`src/rtl/nabp_swap_control.sv`:
```
// Responder side of the next-iteration / swap handshake between the
// iteration issuer and the two swappable processing units (unit 0, unit 1).
// Hands out one projection-angle iteration at a time with its shifter and
// mapper accumulator seeds, and keeps the shared fill path owned by a
// single unit from its next-iteration ack until its swap ack.
module nabp_swap_control #(
  parameter int NUM_ITR      = 180,
  parameter int SH_W         = 12,
  parameter int MP_INIT_W    = 16,
  parameter int MP_BASE_W    = 16,
  parameter int SH_BASE0     = 0,
  parameter int SH_STEP      = 1,
  parameter int MP_INIT0     = 0,
  parameter int MP_INIT_STEP = 1,
  parameter int MP_BASE0     = 0,
  parameter int MP_BASE_STEP = 1,
  parameter int IDX_W        = (NUM_ITR > 0) ? $clog2(NUM_ITR + 1) : 1
) (
  input  logic                 clk,
  input  logic                 reset,
  input  logic                 kick,
  output logic                 done,
  input  logic                 sw_next_itr_0,
  input  logic                 sw_next_itr_1,
  input  logic                 sw_swap_0,
  input  logic                 sw_swap_1,
  output logic                 sw_next_itr_ack_0,
  output logic                 sw_next_itr_ack_1,
  output logic                 sw_swap_ack_0,
  output logic                 sw_swap_ack_1,
  output logic [SH_W-1:0]      sw_sh_accu_base,
  output logic [MP_INIT_W-1:0] sw_mp_accu_init,
  output logic [MP_BASE_W-1:0] sw_mp_accu_base,
  output logic [IDX_W-1:0]     sw_itr_idx
);

  // state   | meaning
  // IDLE_S  | waiting for kick; done holds the result of the last run
  // ISSUE_S | fill path free; grant the next iteration or finish the run
  // FILL_S  | owner holds the fill path; next-itr ack, then wait for its swap

  typedef enum logic [1:0] {
    IDLE_S  = 2'd0,
    ISSUE_S = 2'd1,
    FILL_S  = 2'd2
  } state_t;

  localparam logic [SH_W-1:0]      SH_BASE_C   = SH_W'(SH_BASE0);
  localparam logic [SH_W-1:0]      SH_STEP_C   = SH_W'(SH_STEP);
  localparam logic [MP_INIT_W-1:0] MI_BASE_C   = MP_INIT_W'(MP_INIT0);
  localparam logic [MP_INIT_W-1:0] MI_STEP_C   = MP_INIT_W'(MP_INIT_STEP);
  localparam logic [MP_BASE_W-1:0] MB_BASE_C   = MP_BASE_W'(MP_BASE0);
  localparam logic [MP_BASE_W-1:0] MB_STEP_C   = MP_BASE_W'(MP_BASE_STEP);
  localparam logic [IDX_W-1:0]     IDX_LAST_C  = IDX_W'(NUM_ITR);
  localparam logic [IDX_W-1:0]     IDX_ONE_C   = IDX_W'(1);

  state_t state;
  logic   owner;
  logic   prio_ptr;

  logic   req_any;
  logic   grant_unit;
  logic   owner_swap;
  logic   itr_ack_pending;
  logic   swap_ack_pending;
  logic   idx_done;

  // With both units requesting the pointer decides; otherwise the lone
  // requester wins (unit 1 exactly when only unit 1 asks).
  assign req_any          = sw_next_itr_0 | sw_next_itr_1;
  assign grant_unit       = (sw_next_itr_0 && sw_next_itr_1) ? prio_ptr : sw_next_itr_1;
  assign owner_swap       = owner ? sw_swap_1 : sw_swap_0;
  assign itr_ack_pending  = sw_next_itr_ack_0 | sw_next_itr_ack_1;
  assign swap_ack_pending = sw_swap_ack_0 | sw_swap_ack_1;
  assign idx_done         = (sw_itr_idx == IDX_LAST_C);

  // Handshake FSM: all outputs are registered; ack pulses default low every
  // cycle, so a held request level can never stretch an ack.
  always_ff @(posedge clk or posedge reset) begin
    if (reset) begin
      state             <= IDLE_S;
      owner             <= 1'b0;
      prio_ptr          <= 1'b0;
      done              <= 1'b0;
      sw_next_itr_ack_0 <= 1'b0;
      sw_next_itr_ack_1 <= 1'b0;
      sw_swap_ack_0     <= 1'b0;
      sw_swap_ack_1     <= 1'b0;
      sw_itr_idx        <= '0;
      sw_sh_accu_base   <= SH_BASE_C;
      sw_mp_accu_init   <= MI_BASE_C;
      sw_mp_accu_base   <= MB_BASE_C;
    end else begin
      sw_next_itr_ack_0 <= 1'b0;
      sw_next_itr_ack_1 <= 1'b0;
      sw_swap_ack_0     <= 1'b0;
      sw_swap_ack_1     <= 1'b0;

      case (state)
        IDLE_S: begin
          if (kick) begin
            state           <= ISSUE_S;
            done            <= 1'b0;
            sw_itr_idx      <= '0;
            sw_sh_accu_base <= SH_BASE_C;
            sw_mp_accu_init <= MI_BASE_C;
            sw_mp_accu_base <= MB_BASE_C;
          end
        end

        ISSUE_S: begin
          if (idx_done) begin
            state <= IDLE_S;
            done  <= 1'b1;
          end else if (req_any) begin
            state    <= FILL_S;
            owner    <= grant_unit;
            prio_ptr <= ~grant_unit;
            if (grant_unit) begin
              sw_next_itr_ack_1 <= 1'b1;
            end else begin
              sw_next_itr_ack_0 <= 1'b1;
            end
          end
        end

        FILL_S: begin
          // Seeds and index stay on iteration idx for the whole ack cycle so
          // the owner latches them on the edge that ends it; step afterwards.
          if (itr_ack_pending) begin
            sw_itr_idx      <= sw_itr_idx + IDX_ONE_C;
            sw_sh_accu_base <= sw_sh_accu_base + SH_STEP_C;
            sw_mp_accu_init <= sw_mp_accu_init + MI_STEP_C;
            sw_mp_accu_base <= sw_mp_accu_base + MB_STEP_C;
          end

          if (swap_ack_pending) begin
            state <= ISSUE_S;
          end else if (owner_swap) begin
            if (owner) begin
              sw_swap_ack_1 <= 1'b1;
            end else begin
              sw_swap_ack_0 <= 1'b1;
            end
          end
        end

        default: begin
          state <= IDLE_S;
        end
      endcase
    end
  end

endmodule
```
`config.mk`:
```
export PLATFORM = asap7
export DESIGN_NAME = nabp_swap_control
export DESIGN_NICKNAME = d
export VERILOG_FILES = /design/src/rtl/nabp_swap_control.sv
export SDC_FILE = /design/constraint.sdc
export NUM_CORES = 1
export LEC_CHECK = 0
export ABC_AREA = 1
export ABC_CLOCK_PERIOD_IN_PS = 590
export BUFFER_PORTS_ARGS = -buffer_cell BUFx2_ASAP7_75t_R
export CORE_MARGIN = 1
export CORE_UTILIZATION = 50
export CORNER = TC
export CTS_BUF_LIST = BUFx4_ASAP7_75t_R BUFx8_ASAP7_75t_R
export DETAILED_ROUTE_END_ITERATION = 8
export PLACE_DENSITY = 0.81
export SLEW_MARGIN = 20
export SYNTH_ARGS = -nofsm -noshare
export SYNTH_HDL_FRONTEND = slang
export SYNTH_SLANG_ARGS = --single-unit
```
`constraint.sdc`:
```
# times in ps, capacitances in fF
create_clock -name clk -period 590 [get_ports clk]
set_input_delay 0 -clock clk [delete_from_list [all_inputs] [get_ports clk]]
set_output_delay 0 -clock clk [all_outputs]
set_load 2 [all_outputs]
```
==> run summary, run 1 <==
Setup_tns: 0 ps
Hold_buf cts: 14
Syn_area_per_cell: 0.132 µm²
Cell row count: 38
Layout fillers: 554
Pin count of the biggest net entering global routing: 62
P&R area growth vs syn: 21.1%
CP max-delay cell: INVx1
Skew-Pair Late Insertion Delay: 62 ps
Crit. End Element: flop
Overall Global Routing Usage: 8.46%
CP arrival: 409 ps
Slew margin rel.: 37.1%
CP Max Fanout: 15
Remaining Overflow, GRT: 0
Fmax: 2740 MHz
Clock Skews: 4.14 ps
Post-CTS Repair Setup Buffers: 0
DR iter-0 viols: 68
Area of the multi-input gates: 26.3 µm²
Worst path cell trace: AND3x1, INVx1, BUFx3, OAI21x1, NOR2x2
Leakage: 46.6 nW
Mean routed wirelength per cell: 1.59 µm
Synth Register Bits: 61
Cell area after synthesis: 54.0 µm²
Power Density: 5380 nW/µm²
Commonest cells after routing, fill and taps aside: 77 x INVx1, 77 x BUFx2, 61 x DFFASRHQNx1, 61 x TIEHIx1, 50 x NAND2x1
Ant diodes: 0
CP startpoint kind: flop
Antenna-violating nets left: 0
Overall power: 0.352 mW
Register area share after synthesis: 42.8%
Setup CP Type: flop to flop
Number of vias per cell: 6.07
Setup-failing EPs final: 0
CTS sink cnt: 61
Adder-Cell Fraction of Synth Area: 0%
First-pass GRT wire length: 1660 µm
Cell variety after synth: 30
Initial Util: 50.8%
Nets: 557
Post-DP HPWL: 755 µm
Maxcap violations: 0
Share of cells above drive strength 1: 25.8%
Vias: 3828
Post-route minimum period: 365 ps
Top-Level Pins: 64
Worst slew pin tran: 201 ps
Compound-cell area share of the yosys netlist: 16.1%
Main combinational cell family by area after synthesis: simple AND/OR/NAND/NOR gates
# DRC: 0
Clk buf depth: 2
H-Tree Depth: 3
XOR/XNOR share of the synthesized area: 0.297%
IO Port Bufs: 63
Peak VDD IR: 2.29 mV
Hold Path Class: input pin to asynchronous set/reset pin
Syn Inst Count: 410
Hold Vio Cnt, Final: 0
Resized Gates After CTS: 0
Final Cycle Share: 61.9%
Worst hold slack: 1.76 ps
RSZ-0062 raised after global routing: no
Die Span X: 12.4 µm
Core ar.: 106 µm²
Reg area: 23.1 µm²
Simple-gate share of the synthesized area: 32.2%
Die H: 12.4 µm
CTS tree: built
DRT Pass-1 Iters: 3
GP Congestion: 0.542
Status: finished, final reports clean
Die area: 154 µm²
Fin. max-slew vios: 0
Yosys warnings: 1
Vias in the first global route: 3602
Clock-pin slew on the worst setup and hold paths: 21 ps
Largest stage delay, worst path: 99 ps
CTS buffer count: 9
Routed WL: 1000 µm
Critical Path RT: 634 ps
CTS root buf: BUFx4
[routing by layer]
layer,global-route usage [%],vias to the layer above,wire [µm]
M7,0,-,0
M6,0,0,0
M5,3.43,0,42
M4,3.08,42,108
M3,16.8,231,489
M2,18.4,2060,362
M1,-,1495,-
[cell type report]
| class | count | share of cell area [%] |
|---|---|---|
| Clock buffer | 12 | 2.09 |
| Inverter | 80 | 5.48 |
| Tie cell | 61 | 4.08 |
| Sequential cell | 61 | 35.3 |
| Multi-Input combinational cell | 257 | 40.1 |
| Clock inverter | 4 | 0.401 |
| Tap cell | 76 | 3.39 |
| Timing Repair Buffer | 80 | 9.07 |
[power breakdown]
part | switching [mW] | internal, mW | total (mW)
clock | 0.0450 | 0.0437 | 0.0887
sequential | 0.0158 | 0.0981 | 0.114
combinational | 0.0992 | 0.0501 | 0.149
[synthesized netlist by cell type (all sizes together)]
master	n	area share, %
XOR2	1	0.30
NAND3	6	1.8
OR4	2	0.38
OAI21	24	5.2
TIEHI	1	0.081
AOI21	15	3.2
AND4	2	0.38
INV	80	6.6
NOR3	8	2.4
AND3	23	3.7
OA21	8	1.5
NOR2	56	9.8
OR2	3	0.49
DFFASRHQN	61	43
AND2	22	3.7
AOI22	1	0.27
NAND2	53	8.9
AO21	21	3.4
AOI211	7	2.3
BUF	11	1.9
OAI22	1	0.27
OR3	4	0.65
[sequential cells by signal, summed over array words and instances (netlist names), 2 cells and up]
name and flops:
sw_mp_accu_base 16, sw_mp_accu_init 16, sw_sh_accu_base 12, sw_itr_idx 8, state 2
[worst max-delay path, delay by kind of cell, from the launching register on]
| kind | cells | cell delay (ps) |
|---|---|---|
| AOI/OAI and AO/OA | 1 | 25 |
| and+or+nand+nor | 2 | 75 |
| buffers and inverters | 2 | 162 |
| DFF | 1 | 79 |
[kinds of logic after synthesis]
kind of cell / Yosys count
other: 1
AOI/OAI and AO/OA: 77
xor gates and xnor gates: 1
buffers and inverters: 91
and+or+nand+nor: 179
DFF: 61
[stage by stage]
stage | utilization, % | instance area (µm²) | cells | setup slack [ps]
2_1_floorplan | - | 56.6 | 470 | 300
3_3_place_gp | 59.0 | 62.8 | 601 | 228
3_5_place_dp | 59.0 | 62.8 | 601 | 224
4_1_cts | 61.5 | 65.4 | 631 | 222
5_1_grt | 61.5 | 65.4 | 631 | 205
6_report | 61.5 | 65.4 | 631 | 225
[final timing paths]
check | startpoint | endpoint | slack, ps | depth (start not counted)
min in group clk | sw_swap_1 | sw_swap_ack_1 | 4 | 5
worst max-delay path | state[1] | sw_mp_accu_base[6] | 225 | 5
worst max register to register | state[1] | sw_mp_accu_base[6] | 225 | 5
max in group asynchronous | reset | sw_mp_accu_base[14] | 529 | 4
worst min-delay path | reset | sw_itr_idx[0] | 2 | 4
worst min register to register | sw_itr_idx[5] | sw_itr_idx[5] | 63 | 1
(Power assumes the default switching activity.)
==> run 2, diff against run 1 <==
--- a/config.mk
+++ b/config.mk
@@ -5,15 +5,15 @@
 export SDC_FILE = /design/constraint.sdc
 export NUM_CORES = 1
 export LEC_CHECK = 0
-export ABC_AREA = 1
-export ABC_CLOCK_PERIOD_IN_PS = 590
+export ABC_AREA = 0
+export ABC_CLOCK_PERIOD_IN_PS = 340
 export BUFFER_PORTS_ARGS = -buffer_cell BUFx2_ASAP7_75t_R
 export CORE_MARGIN = 1
 export CORE_UTILIZATION = 50
 export CORNER = TC
 export CTS_BUF_LIST = BUFx4_ASAP7_75t_R BUFx8_ASAP7_75t_R
 export DETAILED_ROUTE_END_ITERATION = 8
-export PLACE_DENSITY = 0.81
+export PLACE_DENSITY = 0.82
 export SLEW_MARGIN = 20
 export SYNTH_ARGS = -nofsm -noshare
 export SYNTH_HDL_FRONTEND = slang
==> constraint.sdc (replaced) <==
# times in ps, capacitances in fF
create_clock -name clk -period 340 [get_ports clk]
set_input_delay 0 -clock clk [delete_from_list [all_inputs] [get_ports clk]]
set_output_delay 0 -clock clk [all_outputs]
set_load 2 [all_outputs]
==> run summary, run 2 <==
Comb pwr share: 36.9% (was 42.4%)
Die area: 140 µm² (was 154 µm²)
GP Congestion: 0.562 (was 0.542)
Register area share after synthesis: 48.0% (was 42.8%)
Skew-Pair Late Insertion Delay: 62 ps (about the same)
CTS root buf: BUFx4 (unchanged)
Nets: 496 (was 557)
Mean routed wirelength per cell: 1.72 µm (was 1.59 µm)
Largest registers: sw_mp_accu_base: 16 flops, sw_mp_accu_init: 16 flops, sw_sh_accu_base: 12 flops (unchanged)
Worst slew pin tran: 199 ps (was 201 ps)
Final Cycle Share: 91.8% (was 61.9%)
Synth top area cells: DFFASRHQNx1 48%, INVx1 5.9%, AND3x1 5.4% (was DFFASRHQNx1 43%, NAND2x1 8.1%, NOR2x1 7.9%)
Critical Path RT: 384 ps (was 634 ps)
Resized Gates After CTS: 0 (unchanged)
Clk buf depth: 2 (unchanged)
Synth area leader: DFFASRHQNx1 (unchanged)
Setup-failing EPs final: 0 (unchanged)
Cell variety after synth: 27 (was 30)
Die Span X: 11.8 µm (was 12.4 µm)
Clock share of power: 25.8% (was 25.2%)
Syn_area_per_cell: 0.138 µm² (was 0.132 µm²)
Post-DP HPWL: 710 µm (was 755 µm)
Fmax: 3200 MHz (was 2740 MHz)
Post-route minimum period: 312 ps (was 365 ps)
Slew margin rel.: 37.7% (was 37.1%)
DRT Pass-1 Iters: 6 (was 3)
R2R setup slack: 28 ps (was 225 ps)
RSZ-0062 raised after global routing: no (unchanged)
Main combinational cell family by area after synthesis: simple AND/OR/NAND/NOR gates (unchanged)
Status: finished, violations left (was finished, final reports clean)
Leakage: 43.6 nW (was 46.6 nW)
First-pass GRT wire length: 1600 µm (was 1660 µm)
CTS sink cnt: 61 (unchanged)
Die H: 11.8 µm (was 12.4 µm)
Wire length on M2: 338 µm (was 362 µm)
Flop pwr share: 37.3% (was 32.4%)
CTS buffer count: 9 (unchanged)
M3 wire len: 487 µm (was 489 µm)
# DRC: 0 (unchanged)
Syn Inst Count: 348 (was 410)
Top-Level Pins: 64 (unchanged)
Vias: 3757 (was 3828)
CP arrival: 356 ps (was 409 ps)
Fin. max-slew vios: 0 (unchanged)
R2r endpoint: sw_mp_accu_base[10] (was sw_mp_accu_base[6])
Overall Global Routing Usage: 8.82% (was 8.46%)
Adder-Cell Fraction of Synth Area: 0% (unchanged)
IO Port Bufs: 63 (unchanged)
H-Tree Depth: 3 (unchanged)
Most numerous cell in the Yosys netlist: INVx1 (unchanged)
Crit. End Element: flop (unchanged)
Antenna-violating nets left: 0 (unchanged)
CP startpoint kind: flop (unchanged)
Ant diodes: 0 (unchanged)
Remaining Overflow, GRT: 0 (unchanged)
Internal power: 0.330 mW (was 0.192 mW)
Yosys top cell area share: 48.0% (was 42.8%)
Cell row count: 36 (was 38)
Routed WL: 973 µm (was 1000 µm)
Failing checks: negative hold slack
Setup CP Type: flop to flop (unchanged)
Yosys warnings: 1 (unchanged)
Clock-pin slew on the worst setup and hold paths: 21 ps (about the same)
Simple-gate share of the synthesized area: 26.9% (was 32.2%)
CTS tree: built (unchanged)
CP Max Fanout: 18 (was 15)
Share of cells above drive strength 1: 29.8% (was 25.8%)
Power Density: 9650 nW/µm² (was 5380 nW/µm²)
Commonest cells after routing, fill and taps aside: 78 x BUFx2, 64 x INVx1, 61 x DFFASRHQNx1, 61 x TIEHIx1, 30 x AND3x1 (was 77 x INVx1, 77 x BUFx2, 61 x DFFASRHQNx1, 61 x TIEHIx1, 50 x NAND2x1)
R2R Path Start: state[1] (unchanged)
Top cells by count, synth: 65 x INVx1, 61 x DFFASRHQNx1, 30 x AND3x1 (was 78 x INVx1, 61 x DFFASRHQNx1, 50 x NAND2x1)
Switching power share of the total: 42.6% (was 45.5%)
XOR/XNOR share of the synthesized area: 1.69% (was 0.297%)
M4 wire length: 105 µm (was 108 µm)
Pin count of the biggest net entering global routing: 62 (unchanged)
Cell area after synthesis: 48.2 µm² (was 54.0 µm²)
Ys flop type: DFFASRHQNx1 (unchanged)
Clock Skews: 4.11 ps (was 4.14 ps)
Hold Vio Cnt, Final: 1 (was 0)
Core ar.: 95.0 µm² (was 106 µm²)
Most common cell after layout, fill and taps aside: BUFx2
Async set-reset flop share out of synthesis: 100% (unchanged)
Maxcap violations: 0 (unchanged)
P&R area growth vs syn: 23.7% (was 21.1%)
Initial Util: 50.7% (was 50.8%)
Peak VDD IR: 4.08 mV (was 2.29 mV)
Synth Register Bits: 61 (unchanged)
Vias in the first global route: 3604 (was 3602)
Hold Path Class: input pin to asynchronous set/reset pin (unchanged)
Final core utilization: 62.7% (was 61.5%)
FF-to-FF path depth: 5 (unchanged)
Worst hold slack: -1.47 ps (was 1.76 ps)
Compound-cell area share of the yosys netlist: 15.0% (was 16.1%)
Setup_tns: 0 ps (unchanged)
DR iter-0 viols: 171 (was 68)
P_sw: 0.245 mW (was 0.160 mW)
Number of vias per cell: 6.64 (was 6.07)
run 2: changes by cell type after synthesis, sizes merged, moves of 10 or more:
cell,previous run,this run
AND2,22,8
OA211,0,11
OR3,4,26
INV,80,66
AOI21,15,5
OR4,2,20
NOR2,56,9
NAND2,53,21
run 2: worst max path at each step:
stage,startpoint,end,slack [ps],depth (start not counted)
after detailed placement,state[1],sw_mp_accu_init[14],36,5
final,state[1],sw_mp_accu_base[10],28,5
after global placement,state[1],sw_mp_accu_base[10],45,5
after global routing,state[1],sw_mp_accu_base[10],18,5
after CTS,state[1],sw_mp_accu_base[10],31,5
after floorplan,state[0],sw_mp_accu_init[3],59,6
run 2: logic make-up (layout without fill, tap and decap cells):
logic type,after synthesis,in the layout
xor gates and xnor gates,5,5
buffers and inverters,80,166
AOI/OAI and AO/OA,62,62
DFF,61,61
other,1,61
and+or+nand+nor,139,139
run 2: power by group through the flow:
stage | logic (mW) | registers [mW] | clock network [mW]
2_1_floorplan | 0.177 | 0.206 | 0
4_1_cts | 0.213 | 0.214 | 0.149
3_5_place_dp | 0.207 | 0.218 | 0
3_3_place_gp | 0.203 | 0.217 | 0
5_1_grt | 0.224 | 0.216 | 0.157
6_report | 0.212 | 0.215 | 0.148
run 2: area by class of cell:
| cell class | instances | area (µm²) |
|---|---|---|
| timing repair buffer | 84 | 6.21 |
| clock buffer | 12 | 1.30 |
| inverter | 66 | 2.92 |
| sequential | 61 | 23.1 |
| clock inverter | 4 | 0.277 |
| tap | 72 | 2.10 |
| tie | 61 | 2.67 |
| multi-input combinational | 206 | 21.0 |
| fill | 547 | 35.4 |
run 2: what timing repair did:
action / 4_1_cts / 5_1_grt
hold endpoints to repair: 72 / 0
setup buffers: 0 / 0
hold buffers: 15 / 0
run 2: routing by layer:
metal / vias to the layer above / part of all wire (%) / GRT usage [%]
M1: 1410 / - / -
M2: 2055 / 35 / 19.2
M3: 244 / 50 / 17.7
M4: 48 / 11 / 3.58
M5: 0 / 4.3 / 3.07
M6: 0 / 0 / 0
M7: - / 0 / 0
run 2: stage by stage:
step / hold WS [ps] / instance area, µm² / setup slack [ps] / instances / power [mW]
final: -1.47 / 59.6 / 27.9 / 566 / 0.575
after global routing: 1.03 / 59.6 / 17.5 / 566 / 0.598
after CTS: 0.307 / 59.6 / 30.9 / 566 / 0.576
after detailed placement: 21.9 / 56.9 / 35.9 / 535 / 0.425
after global placement: 20.7 / 56.9 / 45.1 / 535 / 0.420
after floorplan: -3.60 / 50.8 / 59.4 / 408 / 0.383
run 2: critical path: stages (launching register included):
cell and delay, ps:
DFFASRHQNx1 84, INVx2 32, AND2x2 50, OR3x1 61, OA211x2 44, OR2x2 20
